The PDK used here is ASAP7 with modified .lib files: the timing, capacitance and power values were changed, while the .lef, .gds and wire RC files are unchanged. All results below are for the modified .lib, and differ from what the original PDK gives.

## config.mk

```make
export PLATFORM = asap7
export DESIGN_NAME = serial_divider
export DESIGN_NICKNAME = d
export VERILOG_FILES = /design/src/rtl/serial_divider.sv
export SDC_FILE = /design/constraint.sdc
export NUM_CORES = 1
export LEC_CHECK = 0
export BUFFER_PORTS_ARGS = -buffer_cell BUFx2_ASAP7_75t_R
export CORE_UTILIZATION = 40
export CORNER = WC
export CTS_BUF_LIST = BUFx8_ASAP7_75t_R
export DETAILED_ROUTE_END_ITERATION = 10
export PLACE_DENSITY = 0.65
export SYNTH_ARGS = -nofsm -noshare
export SYNTH_HDL_FRONTEND = slang
export SYNTH_SLANG_ARGS = --single-unit
export WC_NLDM_LIB_FILES = /design/modified/asap7sc7p5t_AO_RVT_SS_nldm_211120.lib /design/modified/asap7sc7p5t_INVBUF_RVT_SS_nldm_220122.lib /design/modified/asap7sc7p5t_OA_RVT_SS_nldm_211120.lib /design/modified/asap7sc7p5t_SIMPLE_RVT_SS_nldm_211120.lib /design/modified/asap7sc7p5t_SEQ_RVT_SS_nldm_220123.lib
```

## constraint.sdc

```tcl
# times in ps, capacitances in fF
create_clock -name clk -period 1254 [get_ports clk]
set_input_delay 188.1 -clock clk [delete_from_list [all_inputs] [get_ports clk]]
set_output_delay 188.1 -clock clk [all_outputs]
set_load 0.5 [all_outputs]
```

## src/rtl/serial_divider.sv

```systemverilog
// Unsigned restoring divider: one quotient bit per clock, MSB first.
// A zero divisor short-circuits straight to DONE with saturated quotient.
module serial_divider #(
   parameter int WIDTH = 32
) (
   input  logic             clk,
   input  logic             rst_n,
   input  logic             start,
   input  logic [WIDTH-1:0] dividend,
   input  logic [WIDTH-1:0] divisor,
   output logic             busy,
   output logic             done,
   output logic [WIDTH-1:0] quotient,
   output logic [WIDTH-1:0] remainder,
   output logic             div_by_zero
);

   localparam int CW = $clog2(WIDTH + 1);

   typedef enum logic [1:0] {IDLE = 2'd0, RUN = 2'd1, DONE = 2'd2} state_t;

   state_t           state_q, state_d;
   logic [WIDTH-1:0] dvd_q, dvd_d;
   logic [WIDTH-1:0] dsr_q, dsr_d;
   logic [WIDTH-1:0] rem_q, rem_d;
   logic [WIDTH-1:0] quot_q, quot_d;
   logic [WIDTH-1:0] rout_q, rout_d;
   logic             dbz_q, dbz_d;
   logic [CW-1:0]    cnt_q, cnt_d;

   logic             accept;
   logic             last_step;
   logic [WIDTH:0]   partial;
   logic [WIDTH:0]   diff;
   logic             ge;
   logic [WIDTH-1:0] step_rem;
   logic [WIDTH-1:0] step_dvd;

   // State register
   always_ff @(posedge clk or negedge rst_n) begin
      if (!rst_n) begin
         state_q <= IDLE;
      end else begin
         state_q <= state_d;
      end
   end

   // Next-state logic
   always_comb begin
      state_d = state_q;
      case (state_q)
         IDLE, DONE: begin
            if (start) begin
               state_d = (divisor == '0) ? DONE : RUN;
            end else begin
               state_d = IDLE;
            end
         end
         RUN: begin
            if (last_step) begin
               state_d = DONE;
            end
         end
         default: state_d = IDLE;
      endcase
   end

   // Output logic
   always_comb begin
      busy        = (state_q == RUN);
      done        = (state_q == DONE);
      quotient    = quot_q;
      remainder   = rout_q;
      div_by_zero = dbz_q;
   end

   // The dividend register doubles as the quotient shift register:
   // its MSB feeds the partial remainder while quotient bits enter at the LSB.
   always_comb begin
      accept    = start && (state_q != RUN);
      last_step = (state_q == RUN) && (cnt_q == CW'(WIDTH - 1));
      partial   = {rem_q, dvd_q[WIDTH-1]};
      ge        = (partial >= {1'b0, dsr_q});
      diff      = partial - {1'b0, dsr_q};
      step_rem  = ge ? diff[WIDTH-1:0] : partial[WIDTH-1:0];
      step_dvd  = {dvd_q[WIDTH-2:0], ge};
   end

   always_comb begin
      dvd_d  = dvd_q;
      dsr_d  = dsr_q;
      rem_d  = rem_q;
      cnt_d  = cnt_q;
      quot_d = quot_q;
      rout_d = rout_q;
      dbz_d  = dbz_q;
      if (accept) begin
         dvd_d = dividend;
         dsr_d = divisor;
         rem_d = '0;
         cnt_d = '0;
         if (divisor == '0) begin
            quot_d = '1;
            rout_d = dividend;
            dbz_d  = 1'b1;
         end
      end else if (state_q == RUN) begin
         dvd_d = step_dvd;
         rem_d = step_rem;
         cnt_d = cnt_q + CW'(1);
         if (last_step) begin
            quot_d = step_dvd;
            rout_d = step_rem;
            dbz_d  = 1'b0;
         end
      end
   end

   always_ff @(posedge clk or negedge rst_n) begin
      if (!rst_n) begin
         dvd_q  <= '0;
         dsr_q  <= '0;
         rem_q  <= '0;
         cnt_q  <= '0;
         quot_q <= '0;
         rout_q <= '0;
         dbz_q  <= 1'b0;
      end else begin
         dvd_q  <= dvd_d;
         dsr_q  <= dsr_d;
         rem_q  <= rem_d;
         cnt_q  <= cnt_d;
         quot_q <= quot_d;
         rout_q <= rout_d;
         dbz_q  <= dbz_d;
      end
   end

endmodule

```

## asap7_excerpts/config.mk

```make
# From asap7/config.mk (excerpt)
# A value set with ?= is a default, which the design's own settings replace.
export DONT_USE_CELLS          = *x1p*_ASAP7* *xp*_ASAP7*
export DONT_USE_CELLS          += SDF* ICG*
export IO_PLACER_H             ?= M4
export IO_PLACER_V             ?= M5
export MIN_ROUTING_LAYER       ?= M2
export MIN_CLK_ROUTING_LAYER   ?= M4
export MAX_ROUTING_LAYER       ?= M7
```

## asap7_excerpts/tech.lef

```lef
# From asap7/lef/asap7_tech_1x_201209.lef (excerpt)
LAYER M1
  TYPE ROUTING ;
  DIRECTION VERTICAL ;
  PITCH 0.036 ;
  WIDTH 0.018 ;
END M1
LAYER M2
  TYPE ROUTING ;
  DIRECTION HORIZONTAL ;
  WIDTH 0.018 ;
  PITCH 0.045 0.036 ;
END M2
LAYER M3
  TYPE ROUTING ;
  DIRECTION VERTICAL ;
  PITCH 0.036 ;
  WIDTH 0.018 ;
END M3
LAYER M4
  TYPE ROUTING ;
  DIRECTION HORIZONTAL ;
  PITCH 0.048 ;
  WIDTH 0.024 ;
END M4
LAYER M5
  TYPE ROUTING ;
  DIRECTION VERTICAL ;
  PITCH 0.048 ;
  WIDTH 0.024 ;
END M5
LAYER M6
  TYPE ROUTING ;
  DIRECTION HORIZONTAL ;
  PITCH 0.064 ;
  WIDTH 0.032 ;
END M6
LAYER M7
  TYPE ROUTING ;
  DIRECTION VERTICAL ;
  PITCH 0.064 ;
  WIDTH 0.032 ;
  TYPE ROUTING ;
  DIRECTION VERTICAL ;
END M7
# From asap7/lef/asap7sc7p5t_28_R_1x_220121a.lef (excerpt)
SITE asap7sc7p5t
  CLASS CORE ;
  SIZE 0.054 BY 0.270 ;
END asap7sc7p5t
```

## asap7_excerpts/setRC.tcl

```tcl
# From asap7/setRC.tcl (excerpt)
# kohm/um and fF/um, for estimates until the routed wires are extracted.
set_layer_rc -layer M2 -resistance 4.62311E-02 -capacitance 1.84542E-01
set_layer_rc -layer M3 -resistance 3.63251E-02 -capacitance 1.53955E-01
set_layer_rc -layer M4 -resistance 2.03083E-02 -capacitance 1.89434E-01
set_layer_rc -layer M5 -resistance 1.93005E-02 -capacitance 1.71593E-01
set_layer_rc -layer M6 -resistance 1.18619E-02 -capacitance 1.76146E-01
set_layer_rc -layer M7 -resistance 1.25311E-02 -capacitance 1.47030E-01
set_wire_rc -signal -resistance 3.23151E-02 -capacitance 1.73323E-01
set_wire_rc -clock -resistance 5.13971E-02 -capacitance 1.44549E-01
```

## asap7_excerpts/modified/cells.lib

```liberty
/* modified .lib: these are not the original PDK's values */
/* Excerpt of the modified library that the flow read. It holds, for a selection of cell families,
   the type with the most total area after synthesis of run 1. It also covers part of the worst
   setup path after layout of run 1. Delay tables are given for some arcs of that path, cut to the
   rows and columns near its slews and loads. Of an arc's conditions, only those that set its delay
   on the path are kept. Further tables are examples, with their first few index points only. Units
   and nominal conditions, the same in each file, are given once. Other cells, attributes and tables
   are omitted. */
/* /design/modified/asap7sc7p5t_AO_RVT_SS_nldm_211120.lib (modified) */
library (asap7sc7p5t_AO_RVT_SS_nldm_211120) {
  delay_model : table_lookup;
  capacitive_load_unit (1,ff);
  leakage_power_unit : "1pW";
  time_unit : "1ps";
  voltage_unit : "1V";
  nom_voltage : 0.63;
  lu_table_template (delay_template_7x7_x1) {
    variable_1 : input_net_transition;
    variable_2 : total_output_net_capacitance;
  }
  power_lut_template (power_template_7x7_x1) {
    variable_1 : input_transition_time;
    variable_2 : total_output_net_capacitance;
  }
  cell (AO21x1_ASAP7_75t_R) {
    area : 0.08748;
    leakage_power () {
      value : 2313.58;
    }
    pin (Y) {
      direction : output;
      function : "(A1 * A2) + (B)";
      internal_power () {
        related_pin : "B";
        when : "(!A1 * !A2)";
        rise_power (power_template_7x7_x1) {
          index_1 ("5, 10");
          index_2 ("0.72, 1.44, 2.88");
          values ( \
            "0.108989, 0.112564, 0.115297", \
            "0.105832, 0.109546, 0.112536" \
          );
        }
      }
    }
    pin (A1) {
      direction : input;
      capacitance : 0.499071;
    }
    pin (A2) {
      direction : input;
      capacitance : 0.512404;
    }
    pin (B) {
      direction : input;
      capacitance : 0.513267;
    }
  }
  cell (AO21x2_ASAP7_75t_R) {
    area : 0.10206;
    pin (Y) {
      direction : output;
      function : "(A1 * A2) + (B)";
      timing () {
        related_pin : "B";
        timing_sense : positive_unate;
        timing_type : combinational;
        when : "(!A1 * A2)";
        cell_rise (delay_template_7x7_x1) {
          index_1 ("10, 20, 40");
          index_2 ("5.76, 11.52");
          values ( \
            "47.6433, 70.6177", \
            "52.2107, 75.1665", \
            "60.3937, 83.3763" \
          );
        }
      }
    }
    pin (A1) {
      direction : input;
      capacitance : 0.499504;
    }
    pin (A2) {
      direction : input;
      capacitance : 0.513795;
    }
    pin (B) {
      direction : input;
      capacitance : 0.514379;
    }
  }
}
/* /design/modified/asap7sc7p5t_INVBUF_RVT_SS_nldm_220122.lib (modified) */
library (asap7sc7p5t_INVBUF_RVT_SS_nldm_211120) {
  lu_table_template (delay_template_7x7_x1) {
    variable_1 : input_net_transition;
    variable_2 : total_output_net_capacitance;
  }
  cell (BUFx2_ASAP7_75t_R) {
    area : 0.0729;
    leakage_power () {
      value : 3187.17;
    }
    pin (Y) {
      direction : output;
      function : "A";
      timing () {
        related_pin : "A";
        timing_sense : positive_unate;
        timing_type : combinational;
        cell_rise (delay_template_7x7_x1) {
          index_1 ("5, 10, 20");
          index_2 ("1.44, 2.88");
          values ( \
            "32.4614, 39.5074", \
            "34.9846, 42.062", \
            "39.763, 46.7766" \
          );
        }
      }
    }
    pin (A) {
      direction : input;
      capacitance : 0.59767;
    }
  }
  cell (INVx1_ASAP7_75t_R) {
    area : 0.04374;
    leakage_power () {
      value : 834.446;
    }
    pin (Y) {
      direction : output;
      function : "!A";
      timing () {
        related_pin : "A";
        timing_sense : negative_unate;
        timing_type : combinational;
        cell_rise (delay_template_7x7_x1) {
          index_1 ("5, 10");
          index_2 ("0.72, 1.44, 2.88");
          values ( \
            "10.8303, 15.9394, 26.0278", \
            "12.759, 17.9034, 28.0033" \
          );
        }
      }
    }
    pin (A) {
      direction : input;
      capacitance : 0.752396;
    }
  }
}
/* /design/modified/asap7sc7p5t_OA_RVT_SS_nldm_211120.lib (modified) */
library (asap7sc7p5t_OA_RVT_SS_nldm_211120) {
  lu_table_template (delay_template_7x7_x1) {
    variable_1 : input_net_transition;
    variable_2 : total_output_net_capacitance;
  }
  cell (OA211x2_ASAP7_75t_R) {
    area : 0.11664;
    leakage_power () {
      value : 5162.86;
    }
    pin (Y) {
      direction : output;
      function : "(A1 * B * C) + (A2 * B * C)";
      timing () {
        related_pin : "B";
        timing_sense : positive_unate;
        timing_type : combinational;
        when : "(A1 * !A2 * C)";
        cell_rise (delay_template_7x7_x1) {
          index_1 ("20, 40, 80");
          index_2 ("1.44, 2.88");
          values ( \
            "67.3554, 77.5852", \
            "75.4933, 85.6915", \
            "89.3942, 99.731" \
          );
        }
      }
    }
    pin (A1) {
      direction : input;
      capacitance : 0.380115;
    }
    pin (A2) {
      direction : input;
      capacitance : 0.404379;
    }
    pin (B) {
      direction : input;
      capacitance : 0.306551;
    }
    pin (C) {
      direction : input;
      capacitance : 0.315131;
    }
  }
}
/* /design/modified/asap7sc7p5t_SIMPLE_RVT_SS_nldm_211120.lib (modified) */
library (asap7sc7p5t_SIMPLE_RVT_SS_nldm_211120) {
  lu_table_template (delay_template_7x7_x1) {
    variable_1 : input_net_transition;
    variable_2 : total_output_net_capacitance;
  }
  power_lut_template (power_template_7x7_x1) {
    variable_1 : input_transition_time;
    variable_2 : total_output_net_capacitance;
  }
  cell (AND2x2_ASAP7_75t_R) {
    area : 0.08748;
    leakage_power () {
      value : 3094.09;
    }
    pin (Y) {
      direction : output;
      function : "(A * B)";
      timing () {
        related_pin : "B";
        timing_sense : positive_unate;
        timing_type : combinational;
        cell_rise (delay_template_7x7_x1) {
          index_1 ("40, 80, 160, 320");
          index_2 ("2.88, 5.76, 11.52");
          values ( \
            "74.8125, 91.501, 122.998", \
            "90.4783, 107.487, 139.122", \
            "112.025, 128.745, 160.925", \
            "140.427, 158.073, 189.757" \
          );
        }
      }
    }
    pin (A) {
      direction : input;
      capacitance : 0.478821;
    }
    pin (B) {
      direction : input;
      capacitance : 0.524715;
    }
  }
  cell (MAJx2_ASAP7_75t_R) {
    area : 0.13122;
    leakage_power () {
      value : 5327.49;
    }
    pin (Y) {
      direction : output;
      function : "(A * B) + (A * C) + (B * C)";
      timing () {
        related_pin : "A";
        timing_sense : positive_unate;
        timing_type : combinational;
        cell_rise (delay_template_7x7_x1) {
          index_1 ("5, 10, 20");
          index_2 ("1.44, 2.88, 5.76");
          values ( \
            "36.7836, 43.6154, 55.4461", \
            "38.5531, 45.3659, 57.211", \
            "42.2617, 49.0595, 60.8821" \
          );
        }
      }
    }
    pin (A) {
      direction : input;
      capacitance : 0.533645;
    }
    pin (B) {
      direction : input;
      capacitance : 1.00438;
    }
    pin (C) {
      direction : input;
      capacitance : 0.847316;
    }
  }
  cell (NAND2x1_ASAP7_75t_R) {
    area : 0.08748;
    leakage_power () {
      value : 1509.45;
    }
    pin (Y) {
      direction : output;
      function : "(!A) + (!B)";
      timing () {
        related_pin : "A";
        timing_sense : negative_unate;
        timing_type : combinational;
        cell_rise (delay_template_7x7_x1) {
          index_1 ("5, 10");
          index_2 ("0.72, 1.44, 2.88");
          values ( \
            "27.4751, 36.1871, 53.2439", \
            "30.493, 39.2798, 56.4074" \
          );
        }
      }
    }
    pin (A) {
      direction : input;
      capacitance : 0.887903;
    }
    pin (B) {
      direction : input;
      capacitance : 0.887466;
    }
  }
  cell (NOR2x1_ASAP7_75t_R) {
    area : 0.08748;
    leakage_power () {
      value : 2150.52;
    }
    pin (Y) {
      direction : output;
      function : "(!A * !B)";
      timing () {
        related_pin : "A";
        timing_sense : negative_unate;
        timing_type : combinational;
        cell_rise (delay_template_7x7_x1) {
          index_1 ("5, 10");
          index_2 ("0.72, 1.44, 2.88");
          values ( \
            "21.4748, 28.636, 42.802", \
            "23.9883, 31.2026, 45.4268" \
          );
        }
      }
    }
    pin (A) {
      direction : input;
      capacitance : 0.949607;
    }
    pin (B) {
      direction : input;
      capacitance : 0.965211;
    }
  }
  cell (OR3x1_ASAP7_75t_R) {
    area : 0.08748;
    leakage_power () {
      value : 2535.67;
    }
    pin (Y) {
      direction : output;
      function : "(A) + (B) + (C)";
    }
    pin (A) {
      direction : input;
      capacitance : 0.576638;
    }
    pin (B) {
      direction : input;
      capacitance : 0.536448;
    }
    pin (C) {
      direction : input;
      capacitance : 0.536995;
    }
  }
  cell (OR3x4_ASAP7_75t_R) {
    area : 0.13122;
    pin (Y) {
      direction : output;
      function : "(A) + (B) + (C)";
      timing () {
        related_pin : "C";
        timing_sense : positive_unate;
        timing_type : combinational;
        cell_rise (delay_template_7x7_x1) {
          index_1 ("40, 80");
          index_2 ("5.76, 11.52, 23.04");
          values ( \
            "45.2185, 54.6814, 72.456", \
            "57.0512, 66.4729, 84.2317" \
          );
        }
      }
    }
    pin (A) {
      direction : input;
      capacitance : 0.577327;
    }
    pin (B) {
      direction : input;
      capacitance : 0.531027;
    }
    pin (C) {
      direction : input;
      capacitance : 0.563043;
    }
  }
  cell (TIEHIx1_ASAP7_75t_R) {
    area : 0.04374;
    leakage_power () {
      value : 2.55046;
    }
    pin (H) {
      direction : output;
      function : "1";
    }
  }
  cell (XNOR2x1_ASAP7_75t_R) {
    area : 0.17496;
    pin (Y) {
      direction : output;
      function : "(A * B) + (!A * !B)";
      timing () {
        related_pin : "A";
        timing_sense : positive_unate;
        timing_type : combinational;
        when : "B";
        cell_rise (delay_template_7x7_x1) {
          index_1 ("40, 80, 160");
          index_2 ("0.72, 1.44, 2.88");
          values ( \
            "59.3311, 64.3163, 72.9225", \
            "74.3413, 79.5547, 88.3044", \
            "95.5298, 101.12, 110.109" \
          );
        }
      }
    }
    pin (A) {
      direction : input;
      capacitance : 1.3931;
    }
    pin (B) {
      direction : input;
      capacitance : 1.40192;
    }
  }
  cell (XNOR2x2_ASAP7_75t_R) {
    area : 0.16038;
    leakage_power () {
      value : 3706.35;
    }
    pin (Y) {
      direction : output;
      function : "(A * B) + (!A * !B)";
      internal_power () {
        related_pin : "B";
        when : "!A";
        rise_power (power_template_7x7_x1) {
          index_1 ("5, 10, 20");
          index_2 ("1.44, 2.88");
          values ( \
            "0.409905, 0.415754", \
            "0.406155, 0.41188", \
            "0.402454, 0.408213" \
          );
        }
      }
    }
    pin (A) {
      direction : input;
      capacitance : 0.902191;
    }
    pin (B) {
      direction : input;
      capacitance : 0.858791;
    }
  }
}
/* /design/modified/asap7sc7p5t_SEQ_RVT_SS_nldm_220123.lib (modified) */
library (asap7sc7p5t_SEQ_RVT_SS_nldm_220123) {
  lu_table_template (delay_template_7x7) {
    variable_1 : input_net_transition;
    variable_2 : total_output_net_capacitance;
  }
  power_lut_template (passive_power_template_7x1) {
    variable_1 : input_transition_time;
  }
  cell (DFFASRHQNx1_ASAP7_75t_R) {
    area : 0.37908;
    leakage_power () {
      value : 8729.57;
    }
    pin (QN) {
      direction : output;
      function : "IQN";
      timing () {
        related_pin : "CLK";
        timing_sense : non_unate;
        timing_type : rising_edge;
        cell_rise (delay_template_7x7) {
          index_1 ("20, 40");
          index_2 ("2.88, 5.76");
          values ( \
            "174.429, 212.362", \
            "186.191, 224.138" \
          );
        }
      }
    }
    pin (CLK) {
      direction : input;
      capacitance : 0.399263;
      internal_power () {
        when : "(!D * !RESETN * !SETN * !QN)";
        rise_power (passive_power_template_7x1) {
          index_1 ("5, 10, 20");
          values ( \
            "0.239863, 0.238086, 0.235273" \
          );
        }
      }
    }
    pin (D) {
      direction : input;
      capacitance : 0.485586;
    }
    pin (RESETN) {
      direction : input;
      capacitance : 0.647703;
    }
    pin (SETN) {
      direction : input;
      capacitance : 0.944297;
    }
    ff (IQN,IQNN) {
      clear : "!SETN";
      clocked_on : "CLK";
      next_state : "!D";
      preset : "!RESETN";
    }
  }
}
```

The following results are with the modified .lib, not the original.
== Word level (Yosys, flattened, before mapping) ==
Index checks and enable logic that the tools add are counted.
Word-level totals
  word-level logic and storage cells: 48
  flip-flop bits (word level): 169
  output and inout bits: 67
Operators by class
  equality and inequality tests: 6
  $lt $le $gt $ge: 1
  reduce and logical (&&, ||, !) cells: 8
  multiplexer cells: 23
  add/sub/neg operators: 2
Operator list (number)
  32-bit 2-to-1 mux: 13
  33-bit by 32-bit >= comparator with 1-bit output: 1
  32-bit zero test: 1
  32-bit subtractor: 1
  6-bit 2-to-1 mux: 2
  6-bit by 1-bit adder with 6-bit output, second input constant: 1
  6-bit by 5-bit equality test with 1-bit output, second input constant: 1
  2-bit 2-to-1 mux: 3
  2-bit by 1-bit inequality test with 1-bit output, second input constant: 3
  1-bit 2-to-1 mux: 4
  2-bit one-hot mux with 2 select lines: 1
  2-bit nonzero test: 2
  3-bit AND reduction: 1
  2-bit by 1-bit equality test with 1-bit output, second input constant: 1
  2-bit equality test, second input constant: 1
  1-bit logical AND: 2
  2-bit zero test: 1
  2-bit OR reduction: 1

== Longest topological paths before layout ==
Gate-level depths: netlist of run 1.
  depth after elaboration: 5
  mapped depth: 13
  mapped depth without buffers: 12

== Least setup slack after synthesis of run 1 ==
No wires, ideal clock.
  kind: register -> register
  start: register rem_q[3]
  end: register rout_q[13] (netlist: remainder[13])
  library setup time: 58.2 ps
  data required time: 1195.8 ps
  period minus slack after synthesis: 1106.0 ps
  slack: 148.0 ps
  data arrival time: 1047.8 ps
  buffers on the path: 3
  cell stages (with the launch flop): 14
  path through: DFFASRHQNx1 > XNOR2x1 > AND4x1 > AND5x1 > AND4x1 > AND4x1 > OR3x4 > AO21x1 > BUFx6f > AND2x2 > BUFx3 > AO22x1 > OA22x2 > BUFx2
Between the ends
  word-level cells in the longest chain between the ends: 5
RTL lines
  start, declared: line 25  | logic [WIDTH-1:0] rem_q, rem_d;
  start signal, assigned: line 131  | rem_q <= rem_d;
  32-bit subtractor / 33-bit by 32-bit >= comparator with 1-bit output (equally long branches): line 84, 83
  32-bit 2-to-1 mux *: line 85  | step_rem = ge ? diff[WIDTH-1:0] : partial[WIDTH-1:0];
  32-bit 2-to-1 mux *: line 111  | if (last_step) begin
  32-bit 2-to-1 mux *: line 107  | end else if (state_q == RUN) begin
  32-bit 2-to-1 mux *: line 97  | if (accept) begin
  end signal, assigned: line 134  | rout_q <= rout_d;
  end, declared: line 27  | logic [WIDTH-1:0] rout_q, rout_d;
Mark *: on every way between the ends. The rest lies on a longest branch, timed or not. The select of a mux whose other input is x is not followed.
A chain may end at the register's enable or synchronous reset.

== Worst setup path in the final report of run 1 ==
  start: register dsr_q[4]
  end: register rem_q[29]
Between the ends
  word-level cells in the longest chain between the ends: 4
RTL lines
  start, declared: line 24  | logic [WIDTH-1:0] dsr_q, dsr_d;
  start signal, assigned: line 130  | dsr_q <= dsr_d;
  32-bit subtractor / 33-bit by 32-bit >= comparator with 1-bit output (equally long branches): line 84, 83
  32-bit 2-to-1 mux *: line 85
  32-bit 2-to-1 mux *: line 107
  32-bit 2-to-1 mux *: line 97
Marked as above.

== Cells and area after synthesis of run 1, for the excerpt's cell types ==
Instances and area
  DFFASRHQNx1: number 169, area 64.065 µm²
  AO21x1: number 111, area 9.710 µm²
  XNOR2x2: number 60, area 9.623 µm²
  OA211x2: number 59, area 6.882 µm²
  AND2x2: number 76, area 6.648 µm²
  INVx1: number 125, area 5.468 µm²
  NAND2x1: number 58, area 5.074 µm²
  BUFx2: number 69, area 5.030 µm²
  NOR2x1: number 31, area 2.712 µm²
  OR3x1: number 24, area 2.100 µm²
  MAJx2: number 11, area 1.443 µm²
  XNOR2x1: number 1, area 0.175 µm²
  OR3x4: number 1, area 0.131 µm²
  TIEHIx1: number 1, area 0.044 µm²
  other types (25): number 357, area 41.699 µm²
  total: number 1153, area 160.803 µm²

== Slew, load and delay along the final worst setup path of run 1 ==
With extracted wires. A load is pins plus wire; the timer also models wire resistance, so a delay can differ from the table's value at that load.
Start of the path
  kind: register -> register
  clock arrival at the launching flip-flop: 134.9 ps
Arc by arc
  DFFASRHQNx1: timing arc CLK -> QN, transitions rise -> rise, input wire delay 0.0 ps, input transition 35.9 ps, fanout 5, load capacitance 4.10 fF, cell delay 199.8 ps
  XNOR2x1: timing arc A -> Y, transitions rise -> rise, input wire delay 0.3 ps, input transition 137.4 ps, fanout 4, load capacitance 2.84 fF, cell delay 103.6 ps
  AND4x1: timing arc C -> Y, transitions rise -> rise, input wire delay 0.3 ps, input transition 118.2 ps, fanout 3, load capacitance 1.80 fF, cell delay 118.9 ps
  AND5x1: timing arc E -> Y, transitions rise -> rise, input wire delay 0.2 ps, input transition 66.7 ps, fanout 1, load capacitance 1.50 fF, cell delay 123.2 ps
  AND4x1: timing arc B -> Y, transitions rise -> rise, input wire delay 0.3 ps, input transition 59.8 ps, fanout 1, load capacitance 0.69 fF, cell delay 88.8 ps
  AND4x1: timing arc D -> Y, transitions rise -> rise, input wire delay 0.1 ps, input transition 41.3 ps, fanout 1, load capacitance 0.71 fF, cell delay 83.2 ps
  OR3x4: timing arc C -> Y, transitions rise -> rise, input wire delay 0.1 ps, input transition 40.1 ps, fanout 7, load capacitance 6.97 fF, cell delay 46.7 ps
  AO21x2: timing arc B -> Y, transitions rise -> rise, input wire delay 0.7 ps, input transition 33.6 ps, fanout 12, load capacitance 9.65 fF, cell delay 72.5 ps
  AND2x2: timing arc B -> Y, transitions rise -> rise, input wire delay 0.9 ps, input transition 98.1 ps, fanout 12, load capacitance 9.31 fF, cell delay 131.0 ps
  AO221x1: timing arc B1 -> Y, transitions rise -> rise, input wire delay 1.5 ps, input transition 132.1 ps, fanout 1, load capacitance 0.37 fF, cell delay 76.2 ps
  OA211x2: timing arc B -> Y, transitions rise -> rise, input wire delay 0.0 ps, input transition 25.8 ps, fanout 1, load capacitance 0.70 fF, cell delay 64.5 ps
At the end point
  data arrival time: 1247.4 ps
  data required time: 1334.7 ps
  slack: 87.3 ps

The following results are with the modified .lib, not the original.
==> results_dict.tcl, run 1 <==
set metrics [dict create \
    syn2layout_area_growth_pct 14.46 \
    fin_setup_tns_ps 0 \
    ant_nets 0 \
    ys_seq_area_share_pct 39.84 \
    final_nets 1498 \
    htreeDepth 4 \
    dpl.hpwl_mm 3.237 \
    ys_top_cells_by_area "DFFASRHQNx1 (40%), AO21x1 (6.0%), XNOR2x2 (6.0%)" \
    cp.arrival_ps 1247 \
    status "finished, final reports clean" \
    root_buffer "BUFx8" \
    grt_pass1_vias 10790 \
    cts_sinks 169 \
    finalMaxSlewViolations 0 \
    first_pass_iters 4 \
    clock_skew_ps 13.32 \
    syn_inst 1153 \
    cts_setup_buffers 0 \
    synth-main-ff-cell "DFFASRHQNx1" \
    setup_viol 0 \
    cts_max_path_buffers 2 \
    start_kind "register" \
    synth_area_leader_cell "DFFASRHQNx1" \
    place_congestion 0.5923 \
    worstMarginPinSlew_ps 266.7 \
    period_minus_slack_ps 1167 \
    drive_above_1_share_pct 35.51 \
    drt_iter0_markers 330 \
    die_height_microns 22.05 \
    clk_pin_slew_ps 39 \
    die_x_microns 22.05 \
    holdCritPathClass "primary input to asynchronous set/reset pin" \
    num_vias 12340 \
    hold_buffers 0 \
    antenna_cells 0 \
    cp.required_ps 1335 \
    place_ws_ps 102.9 \
    crit_path_end_kind "register" \
    wirelength_mm 4.241 \
    ios 134 \
    max_clock_freq_mhz 857.1 \
    drcViolationCount 0 \
    worstSetupPathType "register to register" \
    synth_cell_types 39 \
    grt_max_degree 97 \
    p_per_area_nw_per_um2 5950 \
    grt_overflow_total 0 \
    clk_latency_ps 139 \
    netlist_area_sq_um 160.8 \
    cts_tree "built" \
    wl_per_cell_microns 2.671 \
    yosysTopAreaCellShare_pct 39.84 \
    max-vdd-ir-drop_uv 1807 \
    final.period_utilization_pct 93.04 \
    relSlewSlack_pct 16.66 \
    ctsResizeCount 0 \
    timing.final.ws_setup_ps 87.26 \
    grt_pass1_wl_mm 6.222 \
    dieArea_sq_um 486.2 \
    rsz0062_at_grt "no" \
    yosys_warnings 1 \
    yosys_register_bits 169 \
    vias_per_cell 7.771 \
    cts_buffers 17 \
    row_count 73 \
    numPortBuffers 133 \
    async_flop_share_pct 100.0 \
    avgSynthCellArea_sq_um 0.1395 \
    start_util_pct 40.83 \
    cp_max_fo 12 \
    cap_violations 0 \
    final_hold_viol_count 0 \
    power.leakage_nw 3141 \
    core_area_sq_um 393.8 \
    grtUsageTotal_pct 10.41 \
]
-- cell usage after synthesis (5+ instances only) --
| cell | count |
|---|---|
| BUFx3 | 6 |
| NOR2x1 | 31 |
| AND2x2 | 76 |
| AND4x1 | 9 |
| OR3x1 | 24 |
| OA31x2 | 6 |
| XOR2x2 | 14 |
| XNOR2x2 | 60 |
| OAI21x1 | 10 |
| BUFx2 | 69 |
| AO21x1 | 111 |
| AO22x1 | 19 |
| AO221x1 | 18 |
| OA211x2 | 59 |
| AND3x1 | 69 |
| NAND2x1 | 58 |
| INVx1 | 125 |
| OR2x2 | 11 |
| AO32x1 | 11 |
| AOI221x1 | 5 |
| OR4x1 | 11 |
| MAJx2 | 11 |
| AOI22x1 | 7 |
| AOI21x1 | 76 |
| OA22x2 | 13 |
| DFFASRHQNx1 | 169 |
| OA21x2 | 54 |
-- per-layer routing --
layer | GRT usage [%] | wire length (microns)
M7 | 0 | 0
M6 | 0 | 0
M5 | 2.369 | 126
M4 | 2.384 | 431
M3 | 21.82 | 2160
M2 | 24.12 | 1522
-- worst max-delay path: stages (launching register included) --
cell and delay [ps]:
DFFASRHQNx1 200, XNOR2x1 104, AND4x1 119, AND5x1 123, AND4x1 89, AND4x1 83
OR3x4 47, AO21x2 73, AND2x2 131, AO221x1 76, OA211x2 64
-- power breakdown --
part	leakage, nW	total (W)	internal [W]	switching [W]
clock	115	0.0000818	0.0000313	0.0000503
combinational	2100	0.000705	0.000402	0.000301
sequential	924	0.000308	0.000247	0.0000610
-- layout by cell type (no fill, tap or decap), types with 6 or more instances in the layout --
cell and count:
DFFASRHQNx1 169, TIEHIx1 169, BUFx2 156, INVx1 124, AO21x1 108, AND2x2 76
AOI21x1 76, AND3x1 69, XNOR2x2 60, OA211x2 59, NAND2x1 58, OA21x2 54
NOR2x1 31, OR3x1 24, AO22x1 19, AO221x1 18, BUFx8 18, XOR2x2 14
OA22x2 13, MAJx2 11, AO32x1 11, OR2x2 11, OR4x1 11, OAI21x1 10
AND4x1 9, AOI22x1 7, OA31x2 6
-- logic make-up (layout without fill, tap and decap cells) --
kind of cell,count (synthesis),after routing,synth area share (%)
buf+inv,204,325,7.217
other cells,1,169,0.02720
simple gates,300,300,16.81
fa+ha+maj,12,12,1.025
compound gates,392,392,27.59
flops,169,169,39.84
xor+xnor,75,75,7.489
-- cell type report --
cell class                 count  area (sq um)
tap                          146         4.257
clock inverter                14         1.341
clock buffer                  17         2.974
fill                        2104         209.7
sequential                   169         64.06
inverter                     125         5.497
multi-input combinational    779         85.13
timing repair buffer         169         13.40
tie                          169         7.392
-- through the flow --
stage	instances	total power [W]	instance area, sq um	util [%]	hold WS, ps
after floorplan	1321	0.0008976	168.2	-	137.0
after global placement	1555	0.001007	179.0	45.45	143.3
after detailed placement	1555	0.001011	179.0	45.45	145.0
after CTS	1586	0.001091	183.3	46.55	57.32
after global routing	1588	0.001128	184.1	46.74	18.61
final	1588	0.001095	184.1	46.74	27.02
-- registers in the layout, indices dropped and copies added (netlist names) --
name	cells
div_by_zero	1
rem_q	32
remainder	32
dsr_q	32
state_q	2
quotient	32
cnt_q	6
dvd_q	32
-- path summary, 6_finish.rpt --
path / startpoint / end / slack, ps / depth (start not counted)
max in group asynchronous: rst_n / dsr_q[26]$_DFFE_PN0P_ / 1005 / 3
worst min register to register: dvd_q[26]$_DFFE_PN0P_ / dvd_q[27]$_DFFE_PN0P_ / 134 / 1
min in group clk: divisor[2] / dsr_q[2]$_DFFE_PN0P_ / 74 / 2
worst max register to register: dsr_q[4]$_DFFE_PN0P_ / rem_q[29]$_DFFE_PN0P_ / 87 / 10
worst min-delay path: rst_n / dvd_q[24]$_DFFE_PN0P_ / 27 / 1
worst max-delay path: dsr_q[4]$_DFFE_PN0P_ / rem_q[29]$_DFFE_PN0P_ / 87 / 10
Power figures use the tool's default switching activity.
==> run 2, diff against run 1 <==
- CELL_PAD_IN_SITES_DETAIL_PLACEMENT: default -> 1
- CELL_PAD_IN_SITES_GLOBAL_PLACEMENT: default -> 1
- PLACE_DENSITY: 0.65 -> 0.76
- clock period: 1254 -> 1200 ps (I/O delays scaled with it)
The following results are with the modified .lib, not the original.
==> run 2 against run 1 <==
  * Final area about the same
  * Power rose by 5.2%
  * Clock skew shrank 2.1 ps
  * Wire length grew 4.1%
  * First-iteration DRC count grew 5.8%
  * Clock power grew 4.2%
  * Critical path depth increased by 1
  * Final cell count rose by 0.82%
  * Die area unchanged
  * Combinational power rose by 6.2%
  * Maximum frequency is essentially flat
==> results_dict.tcl, run 2 (same netlist as run 1, synthesis figures left out) <==
set metrics [dict create \
    switchingPower_w 0.0004360 \
    routedLengthm2_mm 1.631 \
    start_kind "register" \
    holdWs_ps 21.27 \
    fin_util_pct 46.76 \
    ctsResizeCount 0 \
    first_pass_iters 5 \
    r2r_slack_ps 33 \
    period_minus_slack_ps 1167 \
    finalMaxSlewViolations 0 \
    num_vias 12300 \
    cp.required_ps 1295 \
    clk_latency_ps 139 \
    worstSetupPathType "register to register" \
    holdCritPathClass "primary input to asynchronous set/reset pin" \
    clk_pin_slew_ps 40 \
    vias_per_cell 7.685 \
    ios 134 \
    cp.arrival_ps 1262 \
    grt_pass1_wl_mm 6.548 \
    cap_violations 0 \
    cts_setup_buffers 0 \
    core_area_sq_um 393.8 \
    cp_slowest_cell "DFFASRHQNx1" \
    cts_max_path_buffers 2 \
    seqPwrFrac_pct 27.6 \
    multi_input_area_sq_um 85.13 \
    ant_nets 0 \
    place_ws_ps 42.16 \
    clock_skew_ps 11.25 \
    htreeDepth 4 \
    relSlewSlack_pct 7.246 \
    power_frac_comb_pct 65.0 \
    power.internal_w 0.0007130 \
    die_height_microns 22.05 \
    grt_overflow_total 0 \
    die_x_microns 22.05 \
    final_nets 1510 \
    path_delay_family "simple AND/OR/NAND/NOR gates" \
    p_per_area_nw_per_um2 6257 \
    fill_cells 2617 \
    topRoutingLayerUsed "M5" \
    grt_pass1_vias 11300 \
    final_common_cell "BUFx2" \
    cts_tree "built" \
    row_count 73 \
    max_clock_freq_mhz 856.9 \
    place_congestion 0.6141 \
    grt_max_degree 91 \
    rsz0062_at_grt "no" \
    start_util_pct 40.83 \
    final_hold_viol_count 0 \
    switching_share_pct 37.84 \
    syn2layout_area_growth_pct 14.52 \
    seq_area_sq_um 64.06 \
    wirelength_mm 4.416 \
    crit_buf_inv 1 \
    dieArea_sq_um 486.2 \
    dr_wl_m4_microns 409 \
    setup_viol 0 \
    status "finished, final reports clean" \
    grtUsageTotal_pct 10.97 \
    crit_path_end_kind "register" \
    m3_length_mm 2.229 \
    worstMarginPinSlew_ps 296.8 \
    p_clk_share_pct 7.4 \
    cts_buffers 17 \
    power.leakage_nw 3133 \
    drcViolationCount 0 \
    crit_path_frequent_cell "AND4x1" \
    most-common-layout-cells "BUFx2 (173), DFFASRHQNx1 (169), TIEHIx1 (169)" \
    numPortBuffers 133 \
    dpl.hpwl_mm 3.412 \
    drive_above_1_share_pct 35.95 \
    hold_buffers 0 \
    root_buffer "BUFx8" \
    antenna_cells 0 \
    cpPeakStageDelay_ps 196 \
    drt_iter0_markers 349 \
    worstPathCellList "XNOR2x2 > AND4x1 > AND5x1 > AND4x1 > AND4x1 > OR3x4 > AO21x2 > BUFx2 > AND3x1 > OA21x2 > OA22x2" \
    cp_max_fo 13 \
    wl_per_cell_microns 2.758 \
    max-vdd-ir-drop_uv 1919 \
    final.period_utilization_pct 97.25 \
    timing.final.ws_setup_ps 33.05 \
    cts_sinks 169 \
    fin_setup_tns_ps 0 \
]
## run 2: cell types whose count changed in the layout (fill, tap and decap cells not counted), sizes merged
cell and change:
BUF +12, INV +2, CKINVDC -1
## run 2: worst reg2reg max path, stage delays in order (launching register included)
cell and delay [ps]:
DFFASRHQNx1 196, XNOR2x2 103, AND4x1 100, AND5x1 121
AND4x1 88, AND4x1 82, OR3x4 45, AO21x2 65
BUFx2 107, AND3x1 99, OA21x2 60, OA22x2 58
## run 2: metrics by stage
step           std cells  instance area, sq um  total power [W]
6_report            1601                 184.1         0.001152
5_1_grt             1601                 184.1         0.001190
2_1_floorplan       1321                 168.2        0.0009379
4_1_cts             1601                 184.1         0.001150
3_5_place_dp        1569                 180.0         0.001066
3_3_place_gp        1569                 180.0         0.001058
## run 2: power by group through the flow
stage,combinational (W),clock [W],sequential (W)
2_1_floorplan,0.000616,0,0.000322
3_3_place_gp,0.000736,0,0.000322
3_5_place_dp,0.000743,0,0.000323
4_1_cts,0.000746,0.0000861,0.000318
5_1_grt,0.000777,0.0000904,0.000322
6_report,0.000749,0.0000852,0.000318
## run 2: layout make-up
type,instances,area share (%)
Multi-Input combinational cell,779,46.23
Sequential cell,169,34.79
Timing Repair Buffer,181,7.411
Tie cell,169,4.014
Inverter,125,2.985
Tap cell,146,2.312
Clock buffer,17,1.615
Clock inverter,15,0.6413
## run 2: path summary, 6_finish.rpt
| path | startpoint | to | cells after the start |
|---|---|---|---|
| max in group asynchronous | rst_n | dsr_q[28]$_DFFE_PN0P_ | 2 |
| worst min-delay path | rst_n | quotient[25]$_DFFE_PN0P_ | 1 |
| min in group clk | divisor[2] | dsr_q[2]$_DFFE_PN0P_ | 2 |
| worst max register to register | dsr_q[5]$_DFFE_PN0P_ | remainder[12]$_DFFE_PN0P_ | 11 |
| worst min register to register | dvd_q[25]$_DFFE_PN0P_ | dvd_q[26]$_DFFE_PN0P_ | 1 |
| worst max-delay path | dsr_q[5]$_DFFE_PN0P_ | remainder[12]$_DFFE_PN0P_ | 11 |
## run 2: layer usage
| metal | vias to the layer above | track usage (%) |
|---|---|---|
| M3 | 725 | 22.66 |
| M5 | 0 | 2.970 |
| M1 | 4403 | - |
| M7 | - | 0 |
| M4 | 116 | 2.336 |
| M6 | 0 | 0 |
| M2 | 7059 | 25.52 |
==> run 3, diff against run 2 <==
==> constraint.sdc (replaced) <==
# times in ps, capacitances in fF
create_clock -name clk -period 1200 [get_ports clk]
set_input_delay 60 -clock clk [delete_from_list [all_inputs] [get_ports clk]]
set_output_delay 60 -clock clk [all_outputs]
set_load 0.5 [all_outputs]
The following results are with the modified .lib, not the original.
==> run 3 against run 2 <==
  * Sequential cell count did not move
  * Register-to-register slack hardly changed
  * Critical path depth stayed put
  * Final cell count grew 4.6%
  * Clock power shrank 6.3%
  * Worst setup slack improved by 0.88 ps
  * Sequential share of layout area down 0.96 points
  * Die area is the same
  * Non-clock buffer count up 74
  * Maximum frequency is essentially flat
  * Combinational power barely moved
  * Largest cell class unchanged
  * Highest routed layer unchanged
==> results_dict.tcl, run 3 (same netlist as run 1, synthesis figures left out) <==
set metrics [dict create \
    die_x_microns 22.05 \
    die_height_microns 22.05 \
    fin_util_pct 48.09 \
    cts_setup_buffers 0 \
    r2r_slack_ps 34 \
    post-route-cell-area_sq_um 189.4 \
    worstSetupPathType "register to register" \
    final_cells 1674 \
    grt_overflow_total 0 \
    num_vias 12710 \
    numPortBuffers 133 \
    cts_buffers 17 \
    max-vdd-ir-drop_uv 2006 \
    first_pass_iters 4 \
    p_per_area_nw_per_um2 6064 \
    holdCritPathClass "primary input to register" \
    fin_setup_tns_ps 0 \
    wl_per_cell_microns 2.698 \
    status "finished, final reports clean" \
    final_nets 1584 \
    drcViolationCount 0 \
    grt_pass1_wl_mm 6.698 \
    dpl.hpwl_mm 3.449 \
    core_area_sq_um 393.8 \
    antenna_cells 0 \
    setup_viol 0 \
    final_common_cell "BUFx2" \
    placed_cells 1572 \
    finalMaxSlewViolations 0 \
    max_clock_freq_mhz 857.6 \
    period_minus_slack_ps 1166 \
    cp.arrival_ps 1261 \
    rsz0062_at_grt "no" \
    rr_worst_depth 11 \
    cp.required_ps 1295 \
    final_hold_viol_count 0 \
    grtUsageTotal_pct 11.18 \
    row_count 73 \
    ios 134 \
    grt_max_degree 83 \
    cts_max_path_buffers 2 \
    hold_depth 4 \
    clk_pin_slew_ps 37 \
    reg2reg_from "dsr_q[5]$_DFFE_PN0P_" \
    start_kind "register" \
    cts_sinks 169 \
    grt_pass1_vias 11600 \
    syn2layout_area_growth_pct 17.77 \
    relSlewSlack_pct 8.358 \
    drive_above_1_share_pct 38.74 \
    drt_iter0_markers 334 \
    dieArea_sq_um 486.2 \
    clk_latency_ps 139 \
    clock_skew_ps 12.10 \
    vias_per_cell 7.594 \
    worstSetupEndpoint "remainder[3]$_DFFE_PN0P_" \
    crit_path_end_kind "register" \
    final.period_utilization_pct 97.17 \
    cts_tree "built" \
    wirelength_mm 4.516 \
    start_util_pct 40.83 \
    most-common-layout-cells "BUFx2 (244), DFFASRHQNx1 (169), TIEHIx1 (169)" \
    place_congestion 0.5995 \
    htreeDepth 4 \
    cp_max_fo 13 \
    r2r-end "remainder[3]$_DFFE_PN0P_" \
    dpl_cell_area_sq_um 180.2 \
    startpoint "dsr_q[5]$_DFFE_PN0P_" \
    cap_violations 0 \
    ant_nets 0 \
    hold_buffers 71 \
    root_buffer "BUFx8" \
    power.leakage_nw 3254 \
    worstMarginPinSlew_ps 293.3 \
]
## run 3: cell types whose count changed in the layout (fill, tap and decap cells not counted), moves of 2 or more
cell,change
INVx1,+4
BUFx2,+71
BUFx5,+2
INVx6,-2
INVx2,-2
## run 3: cell type report
class                   instances  area, sq um
clock buffers                  17        2.974
clock inverters                14       0.8894
fillers                      2645        204.4
inverters                     125        5.497
multi-input cells             779        85.13
flip-flops and latches        169        64.06
well taps                     146        4.257
tie cells                     169        7.392
repair buffers                255        19.17
## run 3: worst min-delay path by stage
stage,to,slack (ps),from
after floorplan,cnt_q[0]$_DFFE_PN0P_,12,rst_n
after global placement,quotient[28]$_DFFE_PN0P_,85,rst_n
after detailed placement,quotient[28]$_DFFE_PN0P_,86,rst_n
after CTS,dvd_q[21]$_DFFE_PN0P_,5,dividend[21]
after global routing,remainder[21]$_DFFE_PN0P_,7,dividend[21]
final,remainder[16]$_DFFE_PN0P_,10,dividend[16]
## run 3: power breakdown
part           internal, W  switching (W)
Sequential        0.000258      0.0000585
Clock            0.0000317      0.0000479
Combinational     0.000425       0.000324
## run 3: critical path, cell delays in order (launching register included)
cell         delay (ps)
DFFASRHQNx1         191
XNOR2x2             102
AND4x1              105
AND5x1              123
AND4x1               87
AND4x1               82
OR3x4                45
AO21x2               63
BUFx2               104
AND3x1               94
OA21x2               62
OA22x2               57
## run 3: stage by stage
| step | hold slack, ps | power, W | setup slack [ps] |
|---|---|---|---|
| floorplan | 11.98 | 0.0009379 | 94.02 |
| global placement | 85.37 | 0.001057 | 65.71 |
| detailed placement | 85.68 | 0.001066 | 48.20 |
| CTS | 5.462 | 0.001147 | 49.86 |
| global route | 6.518 | 0.001186 | 9.532 |
| finish | 10.25 | 0.001148 | 33.93 |
## run 3: per-layer routing
layer / part of all wire, % / vias up / GRT usage, % / wire (microns)
M6: 0 / 0 / 0 / 0
M2: 37 / 7281 / 25.94 / 1680
M5: 2.7 / 0 / 2.628 / 124
M4: 8.6 / 116 / 1.975 / 390
M7: 0 / - / 0 / 0
M3: 51 / 767 / 23.77 / 2321
M1: - / 4549 / - / -
